### src/rtl/fb_write_arbiter.sv
`default_nettype none
// ============================================================================
//  Module   : fb_write_arbiter
//  Purpose  : Round-robin, burst-holding arbiter that shares the single
//             framebuffer write port among NUM_REQ pixel producers and
//             registers every accepted beat before it reaches block RAM.
//  Options  : FB_ARB_BOUND_CHECK_EN - suppress writes to addr >= FB_PIXELS
//             and count them in drop_count_o.
//  Revision : 1.0 - initial release
// ============================================================================

`ifndef DISP_ADDR_WIDTH
`define DISP_ADDR_WIDTH 17
`endif

module fb_write_arbiter #(
   parameter int NUM_REQ     = 3,
   parameter int ADDR_WIDTH  = `DISP_ADDR_WIDTH,
   parameter int FB_PIXELS   = 76800,
   parameter int MAX_BURST   = 64,
   parameter int STALL_LIMIT = 16
) (
   input  logic                          clk_i,
   input  logic                          reset_i,
   input  logic [NUM_REQ-1:0]            req_valid_i,
   output logic [NUM_REQ-1:0]            req_ready_o,
   input  logic [NUM_REQ-1:0]            req_last_i,
   input  logic [NUM_REQ*ADDR_WIDTH-1:0] req_addr_i,
   input  logic [NUM_REQ*32-1:0]         req_data_i,
   output logic                          fb_we_o,
   output logic [ADDR_WIDTH-1:0]         fb_addr_o,
   output logic [31:0]                   fb_wdata_o,
   output logic [1:0]                    grant_id_o,
   output logic                          busy_o,
   output logic [15:0]                   drop_count_o
);

   localparam logic [0:0] ST_IDLE  = 1'b0;
   localparam logic [0:0] ST_GRANT = 1'b1;

   localparam int         STALL_W        = $clog2(STALL_LIMIT + 1);
   localparam logic [6:0] BEAT_LAST      = 7'(MAX_BURST - 1);
   localparam logic [STALL_W-1:0] STALL_LAST = STALL_W'(STALL_LIMIT - 1);
   // last_owner starts at the top index so requester 0 is searched first
   localparam logic [1:0] LAST_OWNER_RST = 2'(NUM_REQ - 1);

   logic [0:0]         state_q, state_d;
   logic [1:0]         owner_q;
   logic [1:0]         last_owner_q;
   logic [6:0]         beat_cnt_q;
   logic [STALL_W-1:0] stall_cnt_q;
   logic               fb_we_q;
   logic [ADDR_WIDTH-1:0] fb_addr_q;
   logic [31:0]        fb_wdata_q;

   logic                  w_any_valid;
   logic [1:0]            w_winner;
   logic                  w_own_valid;
   logic                  w_own_last;
   logic [ADDR_WIDTH-1:0] w_own_addr;
   logic [31:0]           w_own_data;
   logic                  w_accept;
   logic                  w_release;
   logic                  w_in_range;

   // Owner-side view of the handshake; non-owners are never looked at here
   assign w_any_valid = |req_valid_i;
   assign w_own_valid = req_valid_i[owner_q];
   assign w_own_last  = req_last_i[owner_q];
   assign w_own_addr  = req_addr_i[int'(owner_q)*ADDR_WIDTH +: ADDR_WIDTH];
   assign w_own_data  = req_data_i[int'(owner_q)*32 +: 32];
   assign w_accept    = (state_q == ST_GRANT) && w_own_valid;

   // Burst ends on last, on the MAX_BURST-th beat, or when the owner goes quiet too long
   assign w_release = (w_accept && (w_own_last || (beat_cnt_q == BEAT_LAST)))
                   || ((state_q == ST_GRANT) && !w_own_valid && (stall_cnt_q == STALL_LAST));

   // Round-robin search starting just above the previous owner; the lowest offset wins
   always_comb begin
      w_winner = last_owner_q;
      for (int k = NUM_REQ; k >= 1; k--) begin
         if (req_valid_i[(int'(last_owner_q) + k) % NUM_REQ]) begin
            w_winner = 2'((int'(last_owner_q) + k) % NUM_REQ);
         end
      end
   end

   // FSM state register
   always_ff @(posedge clk_i or posedge reset_i) begin
      if (reset_i) begin
         state_q <= ST_IDLE;
      end else begin
         state_q <= state_d;
      end
   end

   // FSM next-state logic
   always_comb begin
      state_d = state_q;
      case (state_q)
         ST_IDLE:  if (w_any_valid) state_d = ST_GRANT;
         ST_GRANT: if (w_release)   state_d = ST_IDLE;
         default:  state_d = ST_IDLE;
      endcase
   end

   // FSM outputs: ready depends only on state and owner, never on valid
   always_comb begin
      req_ready_o = '0;
      if (state_q == ST_GRANT) begin
         req_ready_o[owner_q] = 1'b1;
      end
   end

   // Grant bookkeeping: owner capture, burst length and stall counters
   always_ff @(posedge clk_i or posedge reset_i) begin
      if (reset_i) begin
         owner_q      <= 2'd0;
         last_owner_q <= LAST_OWNER_RST;
         beat_cnt_q   <= 7'd0;
         stall_cnt_q  <= '0;
      end else if (state_q == ST_IDLE) begin
         if (w_any_valid) begin
            owner_q      <= w_winner;
            last_owner_q <= w_winner;
            beat_cnt_q   <= 7'd0;
            stall_cnt_q  <= '0;
         end
      end else if (w_accept) begin
         beat_cnt_q  <= beat_cnt_q + 7'd1;
         stall_cnt_q <= '0;
      end else if (stall_cnt_q != STALL_LAST) begin
         stall_cnt_q <= stall_cnt_q + STALL_W'(1);
      end
   end

`ifdef FB_ARB_BOUND_CHECK_EN
   logic [15:0] drop_count_q;

   assign w_in_range = (32'(w_own_addr) < 32'(FB_PIXELS));

   // Saturating tally of handshaken beats whose write was suppressed
   always_ff @(posedge clk_i or posedge reset_i) begin
      if (reset_i) begin
         drop_count_q <= 16'd0;
      end else if (w_accept && !w_in_range && (drop_count_q != 16'hFFFF)) begin
         drop_count_q <= drop_count_q + 16'd1;
      end
   end

   assign drop_count_o = drop_count_q;
`else
   assign w_in_range   = 1'b1;
   assign drop_count_o = 16'd0;
`endif

   // Write register stage: one fb_we pulse per accepted, in-range beat
   always_ff @(posedge clk_i or posedge reset_i) begin
      if (reset_i) begin
         fb_we_q    <= 1'b0;
         fb_addr_q  <= '0;
         fb_wdata_q <= 32'd0;
      end else begin
         fb_we_q <= w_accept && w_in_range;
         if (w_accept) begin
            fb_addr_q  <= w_own_addr;
            fb_wdata_q <= w_own_data;
         end
      end
   end

   assign fb_we_o    = fb_we_q;
   assign fb_addr_o  = fb_addr_q;
   assign fb_wdata_o = fb_wdata_q;
   assign busy_o     = (state_q == ST_GRANT);
   assign grant_id_o = owner_q;

endmodule

`default_nettype wire

### config.mk
export PLATFORM = ihp-sg13g2
export DESIGN_NAME = fb_write_arbiter
export DESIGN_NICKNAME = d
export VERILOG_FILES = /design/src/rtl/fb_write_arbiter.sv
export SDC_FILE = /design/constraint.sdc
export NUM_CORES = 1
export LEC_CHECK = 0
export BUFFER_PORTS_ARGS = -buffer_cell sg13g2_buf_4
export CAP_MARGIN = 5
export CORE_UTILIZATION = 44
export CTS_BUF_LIST = sg13g2_buf_4
export CTS_CLUSTER_SIZE = 7
export DETAILED_ROUTE_END_ITERATION = 10
export PLACE_DENSITY = 0.75
export SLEW_MARGIN = 20
export SYNTH_ARGS = -nofsm -noshare
export SYNTH_HDL_FRONTEND = slang
export SYNTH_SLANG_ARGS = --single-unit
### constraint.sdc
create_clock -name clk_i -period 1.6 [get_ports clk_i]
set_clock_uncertainty 0.2 [all_clocks]
set_input_delay 0.16 -clock clk_i [delete_from_list [all_inputs] [get_ports clk_i]]
set_output_delay 0.16 -clock clk_i [all_outputs]
set_load 0.01 [all_outputs]
Word level (Yosys, flattened, before mapping). Index checks and enable logic that the tools add are counted.

Eq/ne operators: 5. $lt $le $gt $ge: 5. Multipliers: 1. Shift-type cells: 2. Reductions and logical operators: 13. Div/mod/pow operators: 3. Add/sub/neg operators: 5. Bitwise logic cells: 1. Multiplexer cells: 29.

Operators with widths (count): $lt A32 B4 Y1 const B (3); $mod A32 B3 Y32 const B (3); $shiftx A96 B8 Y32 (1); $shiftx A51 B8 Y17 (1); $mux W7 (3); $mux W5 (4); $mux W1 (11); $bmux W1 S2 (5); $add A7 B1 Y7 const B (1); $eq A7 B6 Y1 const B (1); $mul A2 B5 Y7 const B (1); $add A2 B2 Y3 const B (2); $mux W2 (3); $reduce_and A2 Y1 (3); $add A5 B1 Y5 const B (1); $eq A5 B4 Y1 const B (1); $logic_and A1 B1 Y1 (5); $ne A5 B4 Y1 const B (1); $add A2 B1 Y3 const B (1); $lt A2 B3 Y1 const B (1); $mux W3 (1); $ne A3 B1 Y1 const B (1); $reduce_or A3 Y1 (1); $demux W1 S2 (1); 7 further kinds (8).

Register bits: 67.

Depth between registers and ports, before layout. Gate-level depths: netlist of the first run.

Depth in word-level cells: 8. Gate-level depth with buffers: 8. Depth with buffers taken out: 4.

Least setup slack after synthesis of the first run. OpenSTA, ideal clock, no wires.

Path type: register -> register. Start point: register owner_q[1] (netlist: grant_id_o[1]). End point: register fb_addr_q[16] (netlist: fb_addr_o[16]). Cell stages (with the launch flop): 8. Period minus slack after synthesis: 1258 ps. Required time: 1277 ps. Arrival: 936 ps. Path slack: 342 ps. Cells stage by stage: dfrbpq_1 -> mux2_1 -> mux2_1 -> buf_8 -> and2_1 -> buf_8 -> buf_16 -> a21oi_2.

Longest elaborated chain between the ends: 3. Elaborated cells on any way between the ends: 5. Those cells by class: 1 x mul; 1 x shift; 2 x mux; 1 x reduce/logical.

RTL lines: from (decl) (line 48) `logic [1:0] owner_q;`; from (signal assigned) (line 124) `owner_q <= w_winner;`; parallel branches: the longest is 3 deep, another holds $mul A2 B5 Y7; to (signal assigned) (line 166) `fb_addr_q <= w_own_addr;`; to (decl) (line 53) `logic [ADDR_WIDTH-1:0] fb_addr_q;`.

Parallel ways; which one is timed is not known. The select of a mux whose other input is x is not followed. A chain may end at the register's enable or synchronous reset.

Worst setup path in the final report of the first run.
Start point: register owner_q[0] (netlist: grant_id_o[0]). End point: register fb_addr_q[6] (netlist: fb_addr_o[6]).

The elaborated chain is that of the path after synthesis.

==> results of run 1 <==
-- logic make-up (layout without fill, tap and decap cells) --
| logic type | Yosys count | in the layout |
|---|---|---|
| mux | 58 | 58 |
| compound gates | 165 | 165 |
| other cells | 1 | 16 |
| buf+inv | 72 | 387 |
| flops | 66 | 66 |
| simple gates | 51 | 51 |
-- metrics by stage --
stage                     hold slack, ns  std cells  util, %  cell area, um^2  setup slack, ns
after floorplan                  0.08226        428        -             7586           0.3418
after global placement           0.08376        657    63.09            10550           0.1843
after detailed placement         0.08905        657    63.09            10550           0.1221
after CTS                       0.006109        743    70.39            11770          0.08310
after global routing            0.002226        743    70.41            11770          0.02070
final                            0.02344        743    70.41            11770           0.1201
-- report_power, final --
part	total [W]	internal (W)	switching [W]
clock network	0.000829	0.000413	0.000416
logic	0.00425	0.00216	0.00208
registers	0.00357	0.00326	0.000301
total	0.00864	0.00584	0.00280
-- registers in the layout (all words and copies together), names as in the netlist --
name and cells:
fb_wdata_o 32, fb_addr_o 17, beat_cnt_q 7, stall_cnt_q 5, grant_id_o 2, busy_o 1
fb_we_o 1, last_owner_q 1
-- final cells by class --
| class | count | area (um^2) | area share, % |
|---|---|---|---|
| clock buffers | 17 | 246.8 | 2.096 |
| clock inverters | 14 | 76.20 | 0.6474 |
| inverters | 15 | 85.28 | 0.7244 |
| multi-input cells | 274 | 3420 | 29.05 |
| flip-flops and latches | 66 | 3233 | 27.47 |
| tie cells | 16 | 116.1 | 0.9864 |
| repair buffers | 341 | 4594 | 39.03 |
-- repair_timing --
item,in CTS,in global routing
setup endpoints to repair,0,2
resized for setup,0,2
endpoints found under the hold margin,56,0
hold buffers,55,0
-- worst paths after layout --
check                                                   to  cells past startpoint  slack (ns)                       from
worst max-delay path              fb_addr_o[6]$_DFFE_PP0P_                      5        0.12  grant_id_o[0]$_DFFE_PP0P_
worst min-delay path            fb_wdata_o[15]$_DFFE_PP0P_                      4        0.02             req_data_i[79]
worst max register to register    fb_addr_o[6]$_DFFE_PP0P_                      5        0.12  grant_id_o[0]$_DFFE_PP0P_
worst min register to register    fb_addr_o[5]$_DFFE_PP0P_                      2        0.10   fb_addr_o[5]$_DFFE_PP0P_
max in group asynchronous         fb_addr_o[3]$_DFFE_PP0P_                      5        0.46                    reset_i
min in group asynchronous        fb_wdata_o[6]$_DFFE_PP0P_                      3        0.32                    reset_i
-- routing by layer --
layer,wire length (um),vias to the layer above
Metal1,-,2188
Metal2,11960,1916
Metal3,8732,81
Metal4,347,3
Metal5,8,-
-- worst max-delay path, cell delays in order (launching register included) --
cell and delay, ns:
dfrbpq_1 0.29, nor2b_1 0.17, buf_1 0.20, buf_1 0.24
a22oi_1 0.16, a21oi_2 0.10
-- cell usage after synthesis (all sizes together) --
library cell and count:
a21oi 105, dfrbpq 66, mux2 58, buf 57, a22oi 52, inv 15, nor2 14, nand4 7
o21ai 6, or3 5, nand2 4, nor3 4, and3 3, and4 3, nand3 3, nor2b 3
a21o 2, nand2b 2, and2 1, nand3b 1, or2 1, tielo 1
==> flow_summary_export.csv, run 1 <==
group,metric,value,unit
yosys,syn_area,7475,um^2
global_route,grt.metal4_usage,0,%
global_route,use_metal2,27.26,%
yosys,synthDominantCellAreaShare,43.26,%
detailed_routing,vias,4188,
yosys,synth.mux.area_fraction,14.08,%
sta,final_max_slew_viol_count,0,
yosys,synth_compound_area_share,24.93,%
sta,rsz0062_at_grt,"false",
final_layout,antenna_cells,0,
worst_setup_path,cp-start-kind,"register",
detailed_routing,ant_nets,0,
clock_tree,clkLatencyLatePin,0.28,ns
hold_path,hold_path_class,"input pin to register",
place,io_buffers,210,
global_route,grt_pass1_vias,4506,
final_layout,fillers,774,
detailed_routing,via_per_inst,5.637,
status,status,"complete, but fails checks",
detailed_routing,routed_wl,21050,um
yosys,post_synth.cell_area_avg,18.10,um^2
yosys,synth_top_area_cell,"dfrbpq_1",
final_layout,nets,886,
clock_tree,cts_setup_buffers,0,
clock_tree,cts_tree,"built",
sta,finalCriticalPeriod,1.480,ns
worst_setup_path,crit_fanout,8,
yosys,yosysSeqAreaShare,43.26,%
yosys,synth_comb_area_leader,"compound AO/OA/AOI/OAI gates",
clock_tree,ctsLongestPathBuffers,2,
die,die_area,27340,um^2
sta,post-route-period-util,92.49,%
yosys,synth_area_leaders,"dfrbpq_1, mux2_1, a21oi_2",
worst_setup_path,critPathCaptureType,"register",
place,gp_congestion,0.5962,
detailed_routing,drt_first_pass_iters,4,
global_route,grt_antenna_before_repair,0,
clock_tree,clkSinkCount,66,
detailed_routing,wl_per_cell,28.34,um
global_route,busiest_layer,"Metal2",
global_route,grt_pass1_wl,31550,um
global_route,grtUsageTotal,10.36,%
die,core-area,16720,um^2
clock_tree,path_clk_slew,0.04,ns
yosys,yosysWarningCount,1,
final_layout,final_common_cell,"buf_4",
die,die_h,165.3,um
die,initial_core_util,44.71,%
yosys,syn_inst,413,
die,tapCellCount,0,
run,drv_cap,0,
final_layout,syn2layout_area_growth,57.48,%
sta,finalHoldViolations,0,
global_route,globalRouteOverflowTotal,0,
place,place_hpwl,16520,um
status,violations,"max-fanout violations",
worst_setup_path,critPathKind,"register to register",
yosys,synthDistinctLibCells,29,
final_layout,drive_gt1_share,40.11,%
sta,slew_headroom,87.34,%
die,io_pins,227,
global_route,grt_max_degree,17,
clock_tree,htree_levels,4,
yosys,synth-seq-cells,66,
power,vdd_ir_drop_max,10090,uV
sta,finalSetupViolations,0,
power,finalPower,0.008641,W
global_route,use_metal3,15.47,%
power,leakage,422.8,nW
worst_setup_path,cp.arrival,1.44,ns
worst_setup_path,cp.required,1.56,ns
yosys,synth-xor-area-share,0,%
sta,worst_pin_slew,0.3174,ns
power,p_per_area,734.1,nW/um^2
clock_tree,cts_buffers,17,
die,die_w,165.3,um
yosys,synth-simple-area-share,6.725,%
final_layout,layout_common_cells,"buf_4, dfrbpq_1, mux2_1, buf_1, a21oi_1",
clock_tree,root_buffer,"buf_4",
sta,drv_fanout,1,
sta,max_freq,0.6757,GHz
detailed_routing,remaining_drc_errors,0,
detailed_routing,drt_iter0_markers,174,
die,rows,34,
sta,finalSetupTns,0,ns
No activity file was read; power rests on OpenSTA's default activity.
==> run 2, diff against run 1 <==
- GPL_TIMING_DRIVEN: not set -> 0
==> run 2 against run 1 <==
The flow still finishes with violations (max-fanout violations). Total power rose by 8.2%. Wire length rose by 11%. Sequential cell count did not move. Combinational power rose by 17%. First-iteration DRC count rose by 36%. Clock power rose by 0.8%. Non-clock buffer count rose by 33. Highest routed layer is now Metal4.
==> flow_summary_export.csv, run 2 (same netlist as run 1, synthesis figures left out) <==
group,metric,value,unit
sta,final_max_slew_viol_count,0,
die,die_w,165.3,um
clock_tree,path_clk_slew,0.04,ns
worst_setup_path,cp.required,1.56,ns
place,post_dp_cell_area,10970,um^2
power,pwr-share-seq,37.9,%
final_layout,largest_reg_flops,32,
final_layout,drive_gt1_share,41.24,%
die,die_area,27340,um^2
worst_setup_path,cp.arrival,1.51,ns
place,gp_congestion,0.6017,
global_route,grt_pass1_wl,34260,um
detailed_routing,remaining_drc_errors,0,
run,drv_cap,0,
power,p_sw,0.003003,W
detailed_routing,ant_nets,0,
die,rows,34,
worst_setup_path,critPathCaptureType,"register",
power,leakage,406.8,nW
sta,finalSetupViolations,0,
power,p_per_area,753.1,nW/um^2
worst_setup_path,cpMostUsedCell,"buf_8",
final_layout,utilization,74.25,%
sta,drv_fanout,1,
sta,max_freq,0.6442,GHz
final_layout,final_common_cell,"buf_4",
worst_setup_path,cpMaxStageDelayCell,"dlygate4sd3_1",
worst_setup_path,cp_top_family,"buffers and inverters",
final_layout,layout_common_cells,"buf_4, buf_1, dfrbpq_1, dlygate4sd3_1, mux2_1",
global_route,grtUsageTotal,11.36,%
hold_path,hold_path_class,"input pin to register",
detailed_routing,via_per_inst,5.753,
final_layout,fillers,704,
sta,slew_headroom,86.94,%
place,place_hpwl,17660,um
place,io_buffers,210,
detailed_routing,vias,4464,
power,internal_power,0.006345,W
die,die_h,165.3,um
detailed_routing,routed_wl,23330,um
die,core-area,16720,um^2
clock_tree,clkSinkCount,66,
worst_setup_path,worstPathCellList,"dlygate4sd3_1, buf_4, mux2_1, mux2_1, buf_8, buf_4, and2_1, buf_8, buf_16, buf_8, a21oi_2",
clock_tree,clkLatencyLatePin,0.28,ns
power,p_clk_share,8.9,%
final_layout,nets,919,
global_route,globalRouteOverflowTotal,0,
sta,worst_pin_slew,0.3274,ns
clock_tree,root_buffer,"buf_4",
worst_setup_path,crit_fanout,8,
clock_tree,cts_buffers,17,
clock_tree,cts_tree,"built",
final_layout,final_cell_area,12410,um^2
worst_setup_path,cp_num_buf_inv,7,
power,combPwrFrac,53.1,%
global_route,grt_antenna_before_repair,0,
sta,finalCriticalPeriod,1.552,ns
die,tapCellCount,0,
global_route,grt_max_degree,17,
detailed_routing,drt_iter0_markers,237,
detailed_routing,drt_first_pass_iters,4,
final_layout,antenna_cells,0,
sta,finalHoldViolations,0,
die,io_pins,227,
power,swShare,32.12,%
clock_tree,htree_levels,4,
clock_tree,ctsLongestPathBuffers,2,
final_layout,syn2layout_area_growth,66.04,%
sta,post-route-period-util,97.02,%
die,initial_core_util,44.71,%
worst_setup_path,critPathKind,"input pin to register",
detailed_routing,wl_per_cell,30.07,um
power,vdd_ir_drop_max,6398,uV
status,status,"complete, but fails checks",
status,violations,"max-fanout violations",
global_route,grt_pass1_vias,4678,
worst_setup_path,max_stage_delay,0.37,ns
worst_setup_path,cp-start-kind,"input pin",
-- run 2: worst paths after layout --
kind / start / to / slack [ns] / cells after the start
min: req_addr_i[0] / fb_addr_o[0]$_DFFE_PP0P_ / 0.02 / 4
min in group asynchronous: reset_i / fb_wdata_o[28]$_DFFE_PP0P_ / 0.39 / 4
max reg2reg: grant_id_o[1]$_DFFE_PP0P_ / fb_wdata_o[21]$_DFFE_PP0P_ / 0.07 / 11
max in group asynchronous: reset_i / fb_wdata_o[29]$_DFFE_PP0P_ / 0.11 / 6
max: req_valid_i[2] / fb_wdata_o[21]$_DFFE_PP0P_ / 0.05 / 11
min reg2reg: fb_wdata_o[8]$_DFFE_PP0P_ / fb_wdata_o[8]$_DFFE_PP0P_ / 0.10 / 2
-- run 2: what timing repair did --
item | in CTS | in global routing
setup buffers | 1 | 1
hold endpoints to repair | 54 | 3
hold buffers | 55 | 4
resized for setup | 23 | 10
endpoints found under the setup margin | 62 | 31
-- run 2: power groups by stage --
stage | Combinational [W] | Clock, W | Sequential, W
after detailed placement | 0.00462 | 0 | 0.00356
after global routing | 0.00536 | 0.000920 | 0.00360
after global placement | 0.00433 | 0 | 0.00354
after floorplan | 0.00264 | 0 | 0.00363
final | 0.00497 | 0.000836 | 0.00354
after CTS | 0.00489 | 0.000848 | 0.00354
-- run 2: worst reg2reg max path, delay by kind of cell (launching register included) --
family,cells,stage delay (ns)
AO/OA/AOI/OAI,1,0.05
buffers and inverters,7,0.66
flip-flops,1,0.21
multiplexers,1,0.13
AND/OR/NAND/NOR,2,0.16
-- run 2: layer usage --
layer   routed length (um)  up-vias  global-route usage (%)
Metal2               13080     2075                   30.12
Metal4                1028        0                  0.6912
Metal1                   -     2261                       -
Metal5                   0        -                       0
Metal3                9221      128                   16.23
-- run 2: final cells by class --
type	instances	area [um^2]	share of cell area [%]
Timing Repair Buffer	317	4500	36.25
Multi-Input combinational cell	274	3420	27.55
Sequential cell	66	3235	26.06
Buffer	57	733.0	5.906
Clock buffer	17	246.8	1.988
Tie cell	16	116.1	0.9355
Inverter	15	85.28	0.6870
Clock inverter	14	76.20	0.6139
-- run 2: per-stage QoR --
| step | hold WS (ns) | setup WS [ns] | instances | power, W | setup TNS (ns) |
|---|---|---|---|---|---|
| 4_1_cts | 0.003101 | 0.004733 | 771 | 0.009277 | 0 |
| 3_5_place_dp | 0.08662 | -0.4513 | 684 | 0.008185 | -20.48 |
| 5_1_grt | 0.0003862 | -0.002768 | 776 | 0.009880 | -0.002768 |
| 3_3_place_gp | 0.08413 | 0.1575 | 638 | 0.007868 | 0 |
| 2_1_floorplan | 0.08226 | 0.3418 | 428 | 0.006263 | 0 |
| 6_report | 0.02087 | 0.04771 | 776 | 0.009348 | 0 |
==> run 3, diff against run 2 <==
- ABC_AREA: not set -> 1
- CORE_UTILIZATION: 44 -> 43
- PLACE_DENSITY: 0.75 -> 0.76
==> run 3 against run 2 <==
Clock-buffer cell count stayed put. The run still ends with max-fanout violations unresolved. Critical path type is now register to register. Critical path depth is 1 higher. Worst setup slack better by 0.037 ns. Total power is 8.1% lower. Non-clock buffer count is 70 higher. Sequential cell count stayed put. Synthesized cell count is 1.5% higher.
==> flow_summary_export.csv, run 3 <==
group,metric,value,unit
clock_tree,clkLatencyLatePin,0.28,ns
worst_setup_path,max_stage_delay,0.22,ns
yosys,syn_inst,419,
sta,finalCriticalPeriod,1.515,ns
die,io_pins,227,
final_layout,utilization,86.48,%
sta,timing.hold.ws,0.001158,ns
sta,drv_fanout,1,
run,drv_cap,0,
final_layout,syn2layout_area_growth,96.63,%
final_layout,final_common_cell,"buf_4",
worst_setup_path,cp_top_family,"buffers and inverters",
power,internal_power,0.005761,W
power,leakage,287.8,nW
die,rows,32,
worst_setup_path,critPathKind,"register to register",
die,tapCellCount,0,
clock_tree,htree_levels,4,
worst_setup_path,cp.arrival,1.46,ns
clock_tree,path_clk_slew,0.04,ns
power,combPwrFrac,47.6,%
die,die_h,158.1,um
yosys,yosysSeqAreaShare,49.65,%
hold_path,hold_path_class,"input pin to register",
worst_setup_path,crit_fanout,8,
yosys,synth_common_cells,"dfrbpq_1, a21oi_1, nor2_1, nor2b_1, a221oi_1",
clock_tree,ctsLongestPathBuffers,2,
power,p_sw,0.002834,W
global_route,grt_max_degree,17,
clock_tree,cts_tree,"built",
yosys,synthDistinctLibCells,25,
final_layout,layout_common_cells,"buf_4, dlygate4sd3_1, dfrbpq_1, buf_1, a21oi_1",
power,swShare,32.97,%
global_route,grt_pass1_wl,39070,um
yosys,synth_most_common_cell,"dfrbpq_1",
worst_setup_path,cp_num_buf_inv,7,
power,p_per_area,671.3,nW/um^2
die,initial_core_util,43.98,%
sta,final_max_slew_viol_count,0,
power,pwr-share-seq,42.7,%
yosys,synth_top_area_cell,"dfrbpq_1",
die,die_w,158.1,um
detailed_routing,vias,5105,
worst_setup_path,critPathCaptureType,"register",
place,io_buffers,210,
die,core-area,14810,um^2
clock_tree,root_buffer,"buf_4",
clock_tree,clkSinkCount,66,
final_layout,nets,1007,
worst_setup_path,cp.required,1.54,ns
detailed_routing,drt_iter0_markers,342,
sta,slew_headroom,89.86,%
yosys,synthDominantCellAreaShare,49.65,%
clock_tree,cts_buffers,17,
place,place_hpwl,16270,um
global_route,grtUsageTotal,14.31,%
detailed_routing,remaining_drc_errors,0,
yosys,synth-seq-cells,66,
status,violations,"max-fanout violations",
yosys,syn_area,6512,um^2
sta,finalHoldViolations,0,
final_layout,antenna_cells,0,
power,vdd_ir_drop_max,14620,uV
final_layout,drive_gt1_share,30.56,%
sta,worst_pin_slew,0.2542,ns
detailed_routing,routed_wl,27580,um
yosys,synth_area_leaders,"dfrbpq_1, a221oi_1, a21oi_1",
status,status,"complete, but fails checks",
global_route,grt_pass1_vias,5005,
die,die_area,24980,um^2
place,gp_congestion,0.5855,
sta,finalSetupViolations,0,
detailed_routing,via_per_inst,5.909,
worst_setup_path,cp-start-kind,"register",
yosys,post_synth.cell_area_avg,15.54,um^2
global_route,globalRouteOverflowTotal,0,
detailed_routing,ant_nets,0,
power,p_clk_share,9.7,%
global_route,grt_antenna_before_repair,0,
worst_setup_path,cpMaxStageDelayCell,"dfrbpq_2",
final_layout,largest_reg_flops,32,
sta,max_freq,0.6599,GHz
worst_setup_path,worstPathCellList,"inv_4, nand2_2, buf_8, nor3_2, nor2_2, nand2_2, buf_8, buf_8, buf_4, buf_2, buf_4, a21oi_1",
final_layout,fillers,443,
worst_setup_path,cpMostUsedCell,"buf_8",
sta,post-route-period-util,94.72,%
detailed_routing,drt_first_pass_iters,5,
yosys,yosysWarningCount,1,
yosys,synthFlopType,"dfrbpq_1",
detailed_routing,wl_per_cell,31.92,um
-- run 3: changes by cell type in the layout (fill, tap and decap cells not counted), moves of 9 or more --
cell,before,now
a221oi_1,0,50
nand3_1,3,12
a22oi_1,52,1
nor2_1,14,57
nor2b_1,2,51
a21oi_2,49,0
mux2_1,58,0
nand2_1,4,32
dlygate4sd3_1,59,150
-- run 3: layout make-up --
cell class / count / area (um^2) / share of cell area (%)
Timing Repair Buffer: 399 / 5844 / 45.64
Sequential cell: 66 / 3237 / 25.28
Multi-Input combinational cell: 288 / 2778 / 21.69
Clock buffer: 17 / 246.8 / 1.927
Inverter: 19 / 114.3 / 0.8927
Buffer: 45 / 391.9 / 3.061
Clock inverter: 14 / 76.20 / 0.5952
Tie cell: 16 / 116.1 / 0.9069
-- run 3: routing by layer --
metal / track usage (%) / wire, um / vias to the layer above
Metal3: 19.84 / 11250 / 271
Metal1: - / - / 2370
Metal2: 37.62 / 13990 / 2464
Metal4: 2.034 / 2344 / 0
Metal5: 0 / 0 / -
-- run 3: kinds of logic after synthesis --
group | count (synthesis) | share of synthesized area (%)
buffers and inverters | 64 | 7.746
and+or+nand+nor | 170 | 21.59
AOI/OAI and AO/OA | 115 | 20.23
xor gates and xnor gates | 3 | 0.6687
DFF | 66 | 49.65
other | 1 | 0.1115
-- run 3: tightest hold or removal path, stage by stage --
cell      delay (ns)
buf_4           0.06
nor2b_1         0.07
a221oi_1        0.08
a21oi_1         0.08
-- run 3: path summary, 6_finish.rpt --
| check | start | slack [ns] | end | depth (start not counted) |
|---|---|---|---|---|
| worst min-delay path | req_addr_i[44] | 0.001 | fb_addr_o[10]$_DFFE_PP0P_ | 4 |
| worst max-delay path | grant_id_o[0]$_DFFE_PP0P_ | 0.08 | fb_wdata_o[4]$_DFFE_PP0P_ | 12 |
| max in group asynchronous | reset_i | 0.54 | fb_wdata_o[10]$_DFFE_PP0P_ | 5 |
| worst max register to register | grant_id_o[0]$_DFFE_PP0P_ | 0.08 | fb_wdata_o[4]$_DFFE_PP0P_ | 12 |
| min in group asynchronous | reset_i | 0.07 | fb_wdata_o[7]$_DFFE_PP0P_ | 3 |
| worst min register to register | beat_cnt_q[1]$_DFFE_PP0P_ | 0.09 | beat_cnt_q[1]$_DFFE_PP0P_ | 2 |
-- run 3: timing repair --
action,in CTS,in global routing
setup endpoints to repair,53,45
hold buffers,143,7
hold endpoints to repair,53,7
gates resized for setup,7,11
pin swaps,1,0
setup buffers,1,1
-- run 3: metrics by stage --
stage	std cells	area [um^2]	TNS, ns	setup WS [ns]	total power [W]
floorplan	434	6623	0	0.3095	0.005382
CTS	856	12620	0	0.002662	0.008311
detailed placement	681	9939	-9.195	-0.2883	0.007216
finish	864	12800	0	0.08455	0.008595
global route	864	12800	-0.008877	-0.003639	0.009074
global placement	644	9671	0	0.1116	0.006972
-- run 3: power by group through the flow --
stage / Sequential, W / Clock (W) / Combinational (W)
2_1_floorplan: 0.00373 / 0 / 0.00165
3_3_place_gp: 0.00364 / 0 / 0.00333
3_5_place_dp: 0.00366 / 0 / 0.00355
4_1_cts: 0.00365 / 0.000844 / 0.00381
5_1_grt: 0.00372 / 0.000910 / 0.00444
6_report: 0.00367 / 0.000835 / 0.00409
